==> config.mk <==
export PLATFORM = ihp-sg13g2
export DESIGN_NAME = mem_request_queue
export DESIGN_NICKNAME = d
export VERILOG_FILES = /design/src/rtl/mem_request_queue_pkg.sv /design/src/rtl/mem_request_queue_fifo.sv /design/src/rtl/mem_request_queue.sv
export SDC_FILE = /design/constraint.sdc
export NUM_CORES = 1
export LEC_CHECK = 0
export BUFFER_PORTS_ARGS = -buffer_cell sg13g2_buf_2
export CORE_ASPECT_RATIO = 0.75
export CORE_MARGIN = 35
export CORE_UTILIZATION = 53
export CTS_CLUSTER_SIZE = 8
export DETAILED_ROUTE_END_ITERATION = 10
export GPL_TIMING_DRIVEN = 0
export PLACE_DENSITY = 0.75
export SKIP_CTS_REPAIR_TIMING = 1
export SYNTH_ARGS = -nofsm -noshare
export SYNTH_HDL_FRONTEND = slang
export SYNTH_SLANG_ARGS = --single-unit
==> constraint.sdc <==
create_clock -name clk -period 2.35 [get_ports clk]
set_input_delay 0.1175 -clock clk [delete_from_list [all_inputs] [get_ports clk]]
set_output_delay 0.1175 -clock clk [all_outputs]
set_load 0.02 [all_outputs]
==> src/rtl/mem_request_queue_pkg.sv <==
// mem_request_queue_pkg
// Shared constants and helpers for the memory request queue.
//   ADDR_W_DEF / DATA_W_DEF : default address and write-data widths
//                             (match the memory controller)
//   CNT_W                   : width of the outstanding-request counters
//   credit_next()           : next value of an outstanding-request counter
package mem_request_queue_pkg;

    localparam int ADDR_W_DEF = 16;
    localparam int DATA_W_DEF = 16;
    localparam int CNT_W      = 8;

    // An issue takes a credit and an ack returns one. When both happen in
    // the same cycle they cancel. An ack with nothing outstanding is ignored
    // here; the caller flags it.
    function automatic logic [CNT_W-1:0] credit_next(
        input logic [CNT_W-1:0] cnt,
        input logic             issue,
        input logic             ack
    );
        logic [CNT_W-1:0] r;
        r = cnt;
        case ({issue, ack})
            2'b10:   r = cnt + CNT_W'(1);
            2'b01:   r = (cnt == '0) ? cnt : cnt - CNT_W'(1);
            default: r = cnt;
        endcase
        return r;
    endfunction

endpackage

==> src/rtl/mem_request_queue_fifo.sv <==
// req_fifo
// Synchronous FIFO with an asynchronous active-high reset, used for both
// request channels.
// Ports:
//   clk, reset  : clock, async active-high reset (empties the FIFO)
//   push, din   : write din at the tail; ignored while full
//   pop         : drop the head entry; ignored while empty
//   head        : current head entry (valid while !empty)
//   full, empty : status derived from the registered pointers
//   empty_next  : empty as it will be after the coming clock edge
module req_fifo #(
    parameter int WIDTH = 32,
    parameter int DEPTH = 4
) (
    input  logic             clk,
    input  logic             reset,
    input  logic             push,
    input  logic             pop,
    input  logic [WIDTH-1:0] din,
    output logic [WIDTH-1:0] head,
    output logic             full,
    output logic             empty,
    output logic             empty_next
);

    localparam int AW = $clog2(DEPTH);
    localparam int PW = AW + 1;

    // Pointers carry one extra wrap bit: same index with different wrap
    // bits means full, identical pointers mean empty.
    logic [PW-1:0]    wr_ptr, rd_ptr;
    logic [PW-1:0]    wr_ptr_n, rd_ptr_n;
    logic [WIDTH-1:0] mem [DEPTH];
    logic             do_push, do_pop;

    assign full  = (wr_ptr[AW] != rd_ptr[AW]) &&
                   (wr_ptr[AW-1:0] == rd_ptr[AW-1:0]);
    assign empty = (wr_ptr == rd_ptr);

    assign do_push = push && !full;
    assign do_pop  = pop && !empty;

    assign wr_ptr_n   = do_push ? wr_ptr + PW'(1) : wr_ptr;
    assign rd_ptr_n   = do_pop  ? rd_ptr + PW'(1) : rd_ptr;
    assign empty_next = (wr_ptr_n == rd_ptr_n);

    assign head = mem[rd_ptr[AW-1:0]];

    always_ff @(posedge clk or posedge reset) begin
        if (reset) begin
            wr_ptr <= '0;
            rd_ptr <= '0;
        end else begin
            wr_ptr <= wr_ptr_n;
            rd_ptr <= rd_ptr_n;
        end
    end

    // Storage needs no reset: entries are only read between push and pop.
    always_ff @(posedge clk) begin
        if (do_push) begin
            mem[wr_ptr[AW-1:0]] <= din;
        end
    end

endmodule

==> src/rtl/mem_request_queue.sv <==
// mem_request_queue
// Issue stage in front of the memory controller. Client read and write
// requests are buffered in two independent FIFOs and issued to the
// controller one per cycle. Each channel is limited to MAX_OUT requests
// in flight, tracked by a credit counter that the controller's completion
// acks decrement.
// Ports:
//   clk, reset                        : clock, async active-high reset
//   req_wr_valid/ready/address/data   : client write request channel
//   req_rd_valid/ready/address        : client read request channel
//   wr_en, wr_address, wr_data        : write issue to controller (1-cycle strobe)
//   wr_ret_ack                        : controller write completion
//   rd_en, rd_address                 : read issue to controller (1-cycle strobe)
//   rd_ret_ack                        : controller read completion
//   wr_outstanding, rd_outstanding    : in-flight request counts
//   idle                              : both FIFOs empty, both counts zero
//   err_spurious_ack                  : sticky, an ack arrived with count zero
//
// Handshake: a client request transfers on a rising edge where valid and
// ready are both high. ready depends only on registered state (FIFO not
// full), never on valid or on a same-cycle pop. The client holds valid and
// its payload stable until the transfer happens.
module mem_request_queue
    import mem_request_queue_pkg::*;
#(
    parameter int ADDR_W  = ADDR_W_DEF,
    parameter int DATA_W  = DATA_W_DEF,
    parameter int DEPTH   = 4,
    parameter int MAX_OUT = 2
) (
    input  logic              clk,
    input  logic              reset,
    input  logic              req_wr_valid,
    output logic              req_wr_ready,
    input  logic [ADDR_W-1:0] req_wr_address,
    input  logic [DATA_W-1:0] req_wr_data,
    input  logic              req_rd_valid,
    output logic              req_rd_ready,
    input  logic [ADDR_W-1:0] req_rd_address,
    output logic              wr_en,
    output logic [ADDR_W-1:0] wr_address,
    output logic [DATA_W-1:0] wr_data,
    input  logic              wr_ret_ack,
    output logic              rd_en,
    output logic [ADDR_W-1:0] rd_address,
    input  logic              rd_ret_ack,
    output logic [CNT_W-1:0]  wr_outstanding,
    output logic [CNT_W-1:0]  rd_outstanding,
    output logic              idle,
    output logic              err_spurious_ack
);

    localparam logic [CNT_W-1:0] MAX_CNT = CNT_W'(MAX_OUT);

    logic [ADDR_W+DATA_W-1:0] wr_head;
    logic [ADDR_W-1:0]        rd_head;
    logic                     wr_full, wr_empty, wr_empty_next;
    logic                     rd_full, rd_empty, rd_empty_next;
    logic                     wr_issue, rd_issue;
    logic [CNT_W-1:0]         wr_cnt_next, rd_cnt_next;
    logic                     wr_spurious, rd_spurious;

    assign req_wr_ready = !wr_full;
    assign req_rd_ready = !rd_full;

    // Issue uses the registered count, so an ack frees its credit only
    // from the following cycle.
    assign wr_issue = !wr_empty && (wr_outstanding < MAX_CNT);
    assign rd_issue = !rd_empty && (rd_outstanding < MAX_CNT);

    assign wr_cnt_next = credit_next(wr_outstanding, wr_issue, wr_ret_ack);
    assign rd_cnt_next = credit_next(rd_outstanding, rd_issue, rd_ret_ack);

    assign err_spurious_ack = wr_spurious || rd_spurious;

    req_fifo #(
        .WIDTH (ADDR_W + DATA_W),
        .DEPTH (DEPTH)
    ) u_wr_fifo (
        .clk        (clk),
        .reset      (reset),
        .push       (req_wr_valid),
        .pop        (wr_issue),
        .din        ({req_wr_address, req_wr_data}),
        .head       (wr_head),
        .full       (wr_full),
        .empty      (wr_empty),
        .empty_next (wr_empty_next)
    );

    req_fifo #(
        .WIDTH (ADDR_W),
        .DEPTH (DEPTH)
    ) u_rd_fifo (
        .clk        (clk),
        .reset      (reset),
        .push       (req_rd_valid),
        .pop        (rd_issue),
        .din        (req_rd_address),
        .head       (rd_head),
        .full       (rd_full),
        .empty      (rd_empty),
        .empty_next (rd_empty_next)
    );

    // Write channel: issue register and credit counter.
    always_ff @(posedge clk or posedge reset) begin
        if (reset) begin
            wr_en          <= 1'b0;
            wr_address     <= '0;
            wr_data        <= '0;
            wr_outstanding <= '0;
            wr_spurious    <= 1'b0;
        end else begin
            wr_en          <= wr_issue;
            wr_outstanding <= wr_cnt_next;
            if (wr_issue) begin
                {wr_address, wr_data} <= wr_head;
            end
            if (wr_ret_ack && !wr_issue && (wr_outstanding == '0)) begin
                wr_spurious <= 1'b1;
            end
        end
    end

    // Read channel: issue register and credit counter.
    always_ff @(posedge clk or posedge reset) begin
        if (reset) begin
            rd_en          <= 1'b0;
            rd_address     <= '0;
            rd_outstanding <= '0;
            rd_spurious    <= 1'b0;
        end else begin
            rd_en          <= rd_issue;
            rd_outstanding <= rd_cnt_next;
            if (rd_issue) begin
                rd_address <= rd_head;
            end
            if (rd_ret_ack && !rd_issue && (rd_outstanding == '0)) begin
                rd_spurious <= 1'b1;
            end
        end
    end

    // idle is built from next-state values so that, once registered, it
    // describes the state that exists after each edge.
    always_ff @(posedge clk or posedge reset) begin
        if (reset) begin
            idle <= 1'b1;
        end else begin
            idle <= wr_empty_next && rd_empty_next &&
                    (wr_cnt_next == '0) && (rd_cnt_next == '0);
        end
    end

endmodule

======== Word-level counts from Yosys, hierarchy flattened ========
Memory sizes are Yosys's and may differ from the RTL's. A register that Yosys moved wholly into a read port is not among the register bits.
Cells that the tools add are included.
cells by class
  add/sub/neg operators ................... 8
  multipliers ............................. 0
  divide/modulo/power cells ............... 0
  $lt $le $gt $ge ......................... 2
  eq/ne operators ......................... 12
  shift operators ......................... 0
  muxes and demuxes ....................... 12
  bitwise operators ....................... 0
  reductions and logical operators ........ 26
operator list
  operator                                             count
  zero test 8 bit                                      4
  one-hot mux 8 bit (2 select lines)                   2
  adder 8 x 1 -> 8 bit, second input constant          2
  < comparator 8 x 2 -> 1 bit, second input constant   2
  two-way mux 8 bit                                    2
  subtractor 8 x 1 -> 8 bit, second input constant     2
  logical AND 1 bit                                    15
  adder 3 x 1 -> 3 bit, second input constant          4
  equality test 3 bit                                  4
  two-way mux 3 bit                                    4
  zero test 1 bit                                      6
  equality test 2 x 1 -> 1 bit, second input constant  2
  equality test 2 bit                                  2
  equality test 2 bit, second input constant           2
  two-way mux 1 bit                                    4
  != test 1 bit                                        2
  logical OR 1 bit                                     1
storage, ports and cells
  register bits ........................... 33
  bits in latches ......................... 0
  RAM bits ................................ 192
  memory bits (read-only) ................. 0
  word-level logic and storage cells ...... 73
  memories kept ........................... 2
memories
  name           depth  bits a word  read ports  clocked after Yosys merged registers in  write ports  RTL line                      text
  u_wr_fifo.mem  4      32           1           1                                        1            mem_request_queue_fifo.sv:33  logic [WIDTH-1:0] mem [DEPTH];
  u_rd_fifo.mem  4      16           1           1                                        1            mem_request_queue_fifo.sv:33

======== Longest topological paths before layout ========
Gate-level depths: netlist (run 1).
  depth in word-level cells ............... 9
  gate-level depth with buffers ........... 9
  mapped depth without buffers ............ 7

======== Modules after synthesis ========
From an unflattened synthesis (run 1), not the netlist that was laid out.
second synthesis, totals
  cells, all modules ...................... 780
  area, all modules ....................... 21930.6 µm²
by module, submodules not included
  module                 times used  cells each  area an instance (µm²)  seq. area each (µm²)
  req_fifo at u_wr_fifo  1           353         10855.6                 6564.5
  req_fifo at u_rd_fifo  1           202         5815.2                  3429.2
  mem_request_queue      1           225         5259.9                  3380.2

======== Worst setup path before layout (run 1) ========
OpenSTA, ideal clock, no wires.
  kind .................................... register -> register
  from .................................... register wr_outstanding[4]
  to ...................................... register idle
  library setup time ...................... 0.134 ns
  data arrival time ....................... 1.286 ns
  path slack .............................. 0.930 ns
  cell stages (with the launch flop) ...... 10
  path buffers ............................ 2
  path through ............................ dfrbpq_1 -> buf_8 -> nor4_2 -> nand2_2 -> nor2_1 -> buf_4 -> xnor2_1 -> xor2_1 -> nor3_1 -> nand4_1
between the ends
  cells in the longest elaborated chain, start to end .. 8
RTL lines
  what                             RTL line                      text
  start: declaration               mem_request_queue.sv:47       output logic [CNT_W-1:0] wr_outstanding,
  start signal: assignment         mem_request_queue.sv:116      wr_outstanding <= wr_cnt_next;
  < comparator 8 x 2 -> 1 bit      mem_request_queue.sv:68       assign wr_issue = !wr_empty && (wr_outstanding < MAX_CNT);
  logical AND 1 bit                mem_request_queue.sv:68
  logical AND 1 bit                mem_request_queue_fifo.sv:41  assign do_pop = pop && !empty;
  two-way mux 3 bit                mem_request_queue_fifo.sv:44  assign rd_ptr_n = do_pop ? rd_ptr + PW'(1) : rd_ptr;
  via u_wr_fifo.rd_ptr_n[0]        mem_request_queue_fifo.sv:32  logic [PW-1:0] wr_ptr_n, rd_ptr_n;
  equality test 3 bit              mem_request_queue_fifo.sv:45  assign empty_next = (wr_ptr_n == rd_ptr_n);
  logical AND 1 bit (2 in series)  mem_request_queue.sv:151      idle <= wr_empty_next && rd_empty_next &&
  logical AND 1 bit                mem_request_queue.sv:152      (wr_cnt_next == '0) && (rd_cnt_next == '0);
  end signal: assignment           mem_request_queue.sv:151
  end: declaration                 mem_request_queue.sv:49       output logic idle,
The timed path passes the listed nets, and every way through them passes these cells.
A chain may end at the register's enable or synchronous reset.

======== Final worst setup path (run 1) ========
  from .................................... register u_wr_fifo.rd_ptr[0]
  to ...................................... register wr_address[3] (read register of u_wr_fifo.mem)
between the ends
  cells in the longest elaborated chain, start to end .. 3
RTL lines
  what                      RTL line                      text
  start: declaration        mem_request_queue_fifo.sv:31  logic [PW-1:0] wr_ptr, rd_ptr;
  start signal: assignment  mem_request_queue_fifo.sv:55  rd_ptr <= rd_ptr_n;
  equality test 3 bit       mem_request_queue_fifo.sv:38  assign empty = (wr_ptr == rd_ptr);
  zero test 1 bit           mem_request_queue.sv:68
  logical AND 1 bit         mem_request_queue.sv:68
  end: declaration          mem_request_queue.sv:41       output logic [ADDR_W-1:0] wr_address,
Parallel ways exist; a longest one is shown, timed or not.

==> summary.md, run 1 <==
| Metric | Value |
|---|---|
| Run status | `finished clean` |
| Cell area after synthesis | `roughly 22,000 um^2` |
| Clock Path Buffers | `3` |
| Minimum clock period | `~2.1 ns` |
| Die width | `304 um` |
| Crit start category | `register` |
| Routability Congestion | `roughly 0.53` |
| Synthesized area per cell | `27.9 um^2` |
| Root Buffer | `buf_8` |
| Post-route ant nets | `0` |
| Metal2 WL | `20,900 um` |
| Hold/Removal Path Class | `in -> reg` |
| Wire length per cell | `between 30 and 40 um` |
| IO Count | `roughly 120` |
| Final Power | `19.7 mW` |
| Fmax | `472 MHz` |
| Req. time, crit path | `2.53 ns` |
| Vias/cell | `roughly 5.8` |
| P_leak | `1030 nW` |
| # rows | `between 40 and 50` |
| CTS tree | `built` |
| Share of layout cells above drive strength 1 | `17.9%` |
| Initial Utilization | `a little over half` |
| # Max-Cap Violations | `0` |
| Maximum vdd drop | `0.0154 V` |
| All-Layer GR Usage | `6.89%` |
| TNS Setup | `0 ns` |
| Pins Over Slew Limit | `0` |
| Max-slew headroom at the worst pin | `about four fifths` |
| CTS clk-pin slew, worst paths | `about 0.03 ns` |
| Tap cells | `0` |
| Slowest CP cell | `buf_1` |
| Metal3 routed WL | `19,100 um` |
| Worst Tran Pin Value | `0.499 ns` |
| Vias | `7,029` |
| Synth-to-layout area growth | `23.4%` |
| Critical path arrival | `2.30 ns` |
| Warnings, synthesis | `1` |
| Router iterations before antenna repair | `5` |
| Final setup margin | `0.234 ns` |
| Synth Flop Type | `dfrbpq_1` |
| Die area | `74,500 um^2` |
| Final net count | `between 1,000 and 1,500` |
| Number of port buffers | `122` |
| # clock sinks | `approximately 270` |
| Largest net degree at the start of global routing | `9` |
| Synth cell types | `33` |
| DRC violations left | `0` |
| Top cell by count, worst path | `buf_1` |
| Total CTS buffers | `44` |
| Critical path cell sequence | `buf_4, buf_1, xor2_1, nor3_2, nor2_1, buf_4, buf_1, buf_2, buf_1, mux2_1` |
| Final setup skew | `0.00707 ns` |
| Worst hold slack | `0.0279 ns` |
| Hpwl dp | `30,600 um` |
| CP Capture Type | `register` |
| Worst-skew pair later-pin latency | `0.30 ns` |
| RSZ-0062 raised after global routing | `false` |
| Crit Path Max Fanout | `8` |
| Mapped Cells | `780` |
| H-tree depth | `3` |
| Chip Height | `245 um` |
| Core Box Area | `39,800 um^2` |
| Initial DRC count | `252` |
| Fin crit share | `90.1%` |
| Initial antenna violation count | `0` |
| Max-fanout violation count | `0` |
| Worst slack, placed | `0.138 ns` |
| Class of the most critical setup path | `reg -> reg` |
| Final wirelength | `slightly above 40,000 um` |
| Sequential area share after synthesis | `61.5%` |
| DR WL Metal4 | `291 um` |
| Total grt overflow | `0` |
| Number of synthesized register bits | `~270` |
| Antenna cells | `0` |
| Final Setup Violations | `0` |
| First-pass GRT wire length | `59,500 um` |
| Max stage delay on crit path | `0.28 ns` |
| Final Hold Fails | `0` |
| Vias in the first global route | `7,818` |
| PwrDens | `~730 nW/um^2` |
[cells in the mapped netlist, types with 2 or more instances]
| cell type | number | area share [%] |
|---|---|---|
| a21o_1 | 4 | 0.23 |
| a21oi_1 | 10 | 0.42 |
| and2_1 | 2 | 0.083 |
| buf_1 | 22 | 0.73 |
| buf_2 | 30 | 1.3 |
| buf_4 | 5 | 0.33 |
| dfrbpq_1 | 273 | 62 |
| inv_1 | 12 | 0.30 |
| mux2_1 | 243 | 20 |
| mux4_1 | 48 | 8.4 |
| nand2_1 | 13 | 0.43 |
| nand2b_1 | 6 | 0.25 |
| nand3_1 | 10 | 0.42 |
| nand3b_1 | 2 | 0.12 |
| nand4_1 | 5 | 0.25 |
| nor2_1 | 8 | 0.27 |
| nor2b_1 | 3 | 0.13 |
| nor3_1 | 12 | 0.50 |
| nor3_2 | 3 | 0.23 |
| nor4_1 | 4 | 0.20 |
| o21ai_1 | 21 | 0.88 |
| or2_1 | 7 | 0.29 |
| xnor2_1 | 17 | 1.1 |
| xor2_1 | 11 | 0.73 |
[layout make-up]
cell class	instances	area [um^2]
plain buffers	58	528
clock buffers	50	2070
clock inverters	1	5.44
fillers	1688	12900
inverters	12	65.3
multi-input cells	436	7760
flip-flops and latches	273	13400
tie cells	192	1390
repair buffers	181	1630
[cell families (layout without fill, tap and decap cells)]
logic type,Yosys count,in the layout,share of synthesized area [%]
mux,291,291,28.7
simple gates,81,81,3.55
buf+inv,70,302,2.73
flops,273,273,61.5
compound gates,36,36,1.58
xor+xnor,28,28,1.87
other cells,1,192,0.0334
[report_power, final]
part	internal (mW)	switching (mW)	total (mW)
Combinational	3.11	2.21	5.31
Clock	2.81	1.39	4.19
Sequential	9.39	0.775	10.2
Total	15.3	4.37	19.7
[worst paths after layout]
kind | startpoint | to | slack, ns | cells after the start
worst max-delay path | u_wr_fifo.rd_ptr[0]$_DFF_PP0_ | wr_address[3]$_DFFE_PP0P_ | 0.23 | 10
worst min-delay path | req_wr_data[9] | u_wr_fifo.mem[3][9]$_DFFE_PP_ | 0.03 | 2
worst max register to register | u_wr_fifo.rd_ptr[0]$_DFF_PP0_ | wr_address[3]$_DFFE_PP0P_ | 0.23 | 10
worst min register to register | rd_spurious$_DFFE_PP0P_ | rd_spurious$_DFFE_PP0P_ | 0.28 | 1
max in group asynchronous | reset | wr_address[5]$_DFFE_PP0P_ | 1.34 | 5
min in group asynchronous | reset | wr_spurious$_DFFE_PP0P_ | 0.39 | 4
[flip-flops by register name, summed over array words and instances, names as in the netlist, 8 cells and up]
| name | count |
|---|---|
| rd_address | 16 |
| rd_outstanding | 8 |
| wr_outstanding | 8 |
| wr_address | 16 |
| wr_data | 16 |
| u_rd_fifo.mem | 64 |
| u_wr_fifo.mem | 128 |
[through the flow]
step	utilization, %	std cells	cell area, um^2
floorplan	-	971	23100
global placement	60.9	1093	24200
detailed placement	61.8	1142	24600
CTS	67.0	1193	26700
global route	67.5	1203	26800
finish	67.5	1203	26800
[cells in the final DEF (no fill, tap or decap), drive strengths merged, types with 2 or more instances in the layout]
cell	Yosys	routed
xor2	11	11
nor2b	3	3
dlygate4sd3	0	10
nor4	5	5
mux4	48	48
mux2	243	243
inv	12	13
nand3b	2	2
and2	2	2
dfrbpq	273	273
o21ai	21	21
a21oi	10	10
nor3	15	15
nand2	14	14
or2	7	7
a21o	4	4
nand3	10	10
xnor2	17	17
nand4	5	5
nor2	9	9
tiehi	1	192
nand2b	6	6
buf	58	279
[critical path: cells and delay by family (launching register included)]
kind	cells	cell delay, ns
simple gates	2	0.18
flops	1	0.17
mux	1	0.23
xor+xnor	1	0.21
buf+inv	6	1.19
[layer usage]
layer | GRT usage, % | part of all wire [%]
Metal5 | 0 | 0.017
Metal4 | 0.0558 | 0.72
Metal3 | 12.2 | 48
Metal2 | 15.5 | 52
No activity file was read; power rests on OpenSTA's default activity.
==> run 2: changes to the inputs <==
--- a/config.mk
+++ b/config.mk
@@ -7,12 +7,12 @@
 export LEC_CHECK = 0
 export BUFFER_PORTS_ARGS = -buffer_cell sg13g2_buf_2
 export CORE_ASPECT_RATIO = 0.75
-export CORE_MARGIN = 35
+export CORE_MARGIN = 18
 export CORE_UTILIZATION = 53
 export CTS_CLUSTER_SIZE = 8
 export DETAILED_ROUTE_END_ITERATION = 10
 export GPL_TIMING_DRIVEN = 0
-export PLACE_DENSITY = 0.75
+export PLACE_DENSITY_LB_ADDON = 0.3
 export SKIP_CTS_REPAIR_TIMING = 1
 export SYNTH_ARGS = -nofsm -noshare
 export SYNTH_HDL_FRONTEND = slang
==> summary.md, run 2 (synthesized netlist as in run 1, its figures left out) <==
| Metric | Value |
|---|---|
| Run status | `finished clean` |
| P_leak | `1070 nW (+3.9%)` |
| Pins Over Slew Limit | `0 (unchanged)` |
| Total grt overflow | `0 (unchanged)` |
| Final Setup Violations | `0 (unchanged)` |
| Final setup margin | `0.289 ns (+0.0559 ns)` |
| R2R setup slack | `0.29 ns (+0.06 ns)` |
| Die area | `57,000 um^2 (-23%)` |
| CP Capture Type | `register` |
| Post-route insts no fill | `1,203 (unchanged)` |
| Crit start category | `register` |
| Worst slack, placed | `0.255 ns (+0.117 ns)` |
| Final net count | `1,252 (unchanged)` |
| Root Buffer | `buf_8` |
| Post-route ant nets | `0 (unchanged)` |
| Fin crit share | `87.7% (-2.4 points)` |
| WHS Path Cells | `3 (+1)` |
| Class of the most critical setup path | `reg -> reg` |
| Fin util | `66.1% (-1.3 points)` |
| CTS tree | `built` |
| Core Box Area | `40,600 um^2 (+2.0%)` |
| # clock sinks | `273 (unchanged)` |
| All-Layer GR Usage | `8.60% (+1.7 points)` |
| Comb power frac | `26.9% (about the same)` |
| Vias in the first global route | `7,784 (-0.43%)` |
| Minimum clock period | `2.06 ns (-0.0559 ns)` |
| H-tree depth | `3 (unchanged)` |
| Number of port buffers | `122 (unchanged)` |
| Worst-skew pair later-pin latency | `0.30 ns (about the same)` |
| # rows | `46 (+2.2%)` |
| Final wirelength | `37,300 um (-7.4%)` |
| Initial DRC count | `209 (-17%)` |
| Synth-to-layout area growth | `23.5% (about the same)` |
| Chip Height | `211 um (-14%)` |
| Filler cell count | `1,789 (+6.0%)` |
| Antenna cells | `0 (unchanged)` |
| Vias/cell | `5.77 (-1.3%)` |
| DRC violations left | `0 (unchanged)` |
| Most frequent cells in the layout | `dfrbpq_1, mux2_1, tiehi` |
| Largest net degree at the start of global routing | `9 (unchanged)` |
| Max-fanout violation count | `0 (unchanged)` |
| RSZ-0062 raised after global routing | `false` |
| First-pass GRT wire length | `57,100 um (-4.0%)` |
| Net Sw Frac | `22.1% (-0.14 points)` |
| Total CTS buffers | `44 (unchanged)` |
| # Max-Cap Violations | `0 (unchanged)` |
| Critical path arrival | `2.24 ns (-0.06 ns)` |
| Share of layout cells above drive strength 1 | `17.8% (-0.083 points)` |
| Vias | `6,938 (-1.3%)` |
| Req. time, crit path | `2.53 ns (about the same)` |
| Routability Congestion | `0.486 (-8.2%)` |
| CTS clk-pin slew, worst paths | `0.03 ns (about the same)` |
| Worst Tran Pin Value | `0.487 ns (-0.0116 ns)` |
| Final setup skew | `0.00562 ns (-0.00146 ns)` |
| Wire length per cell | `31.0 um (-7.4%)` |
| Number of flip-flops under the largest register name | `128 (unchanged)` |
| Max-slew headroom at the worst pin | `80.6% (+0.46 points)` |
| Sw power | `4.33 mW (-0.85%)` |
| Path depth of the worst reg2reg path | `9 (-1)` |
| Final Hold Fails | `0 (unchanged)` |
| Cell-internal power | `15.3 mW (about the same)` |
| IO Count | `124 (unchanged)` |
| Initial antenna violation count | `0 (unchanged)` |
| Die width | `270 um (-11%)` |
| Crit Path Max Fanout | `8 (unchanged)` |
| Router iterations before antenna repair | `4 (-1)` |
| Maximum vdd drop | `0.00731 V (-53%)` |
| Hold/Removal Path Class | `in -> reg` |
| Hpwl dp | `28,200 um (-7.9%)` |
| Most common cell after layout, fill and taps aside | `dfrbpq_1` |
| Clock Power Share | `21.3% (about the same)` |
| Placed insts | `1,141 (-0.088%)` |
| Initial Utilization | `53.6% (-1.1 points)` |
| Tap cells | `0 (unchanged)` |
| Clock Path Buffers | `3 (unchanged)` |
| Share of power burned in registers | `51.8% (about the same)` |
| PwrDens | `732 nW/um^2 (-0.23%)` |
| Fmax | `485 MHz (+2.7%)` |
run 2: cell count changes in the layout (fill, tap and decap cells not counted), sizes merged:
cell | before | now
dlygate4sd3 | 10 | 11
buf | 279 | 278
run 2: final cells by class:
type / count / area [um^2] / area share (%)
sequential: 273 / 13400 / 49.8
inverter: 12 / 65.3 / 0.243
clock buffer: 50 / 2070 / 7.72
clock inverter: 1 / 5.44 / 0.0203
tie: 192 / 1390 / 5.19
buffer: 58 / 528 / 1.97
multi-input combinational: 436 / 7760 / 28.9
timing repair buffer: 181 / 1630 / 6.09
run 2: metal layers:
metal / vias to the layer above / wire [um] / GRT usage [%]
Metal4: 0 / 167 / 0
Metal1: 3756 / - / -
Metal2: 3149 / 19900 / 20.2
Metal5: - / 0 / 0
Metal3: 33 / 17300 / 14.7
run 2: worst paths after layout:
path                                                  start                           to
worst min-delay path                             rd_ret_ack  rd_outstanding[0]$_DFF_PP0_
worst max-delay path            wr_outstanding[4]$_DFF_PP0_      wr_data[11]$_DFFE_PP0P_
max in group asynchronous                             reset  wr_outstanding[6]$_DFF_PP0_
worst max register to register  wr_outstanding[4]$_DFF_PP0_      wr_data[11]$_DFFE_PP0P_
worst min register to register      rd_spurious$_DFFE_PP0P_      rd_spurious$_DFFE_PP0P_
min in group asynchronous                             reset      wr_data[11]$_DFFE_PP0P_
run 2: through the flow:
step	cell area (um^2)	total power, mW	hold slack [ns]	setup TNS, ns
after floorplan	23100	14.0	0.231	0
after global placement	24200	15.2	0.272	-18.66
after detailed placement	24600	15.5	0.275	0
after CTS	26700	19.7	-0.00128	0
after global routing	26800	20.4	0.000617	0
final	26800	19.6	0.0247	0
run 2: worst max-delay path: stages (launching register included):
cell	delay [ns]
dfrbpq_1	0.20
buf_8	0.10
nor4_2	0.30
nand2_2	0.19
nor2_1	0.09
buf_4	0.12
buf_1	0.22
buf_2	0.18
buf_1	0.30
mux2_1	0.23
run 2: power by group through the flow:
stage          Combinational [mW]  Sequential (mW)  Clock, mW
2_1_floorplan                3.78             10.2          0
3_3_place_gp                 5.04             10.2          0
3_5_place_dp                 5.26             10.2          0
4_1_cts                      5.31             10.2       4.22
5_1_grt                      5.68             10.3       4.38
6_report                     5.28             10.2       4.19
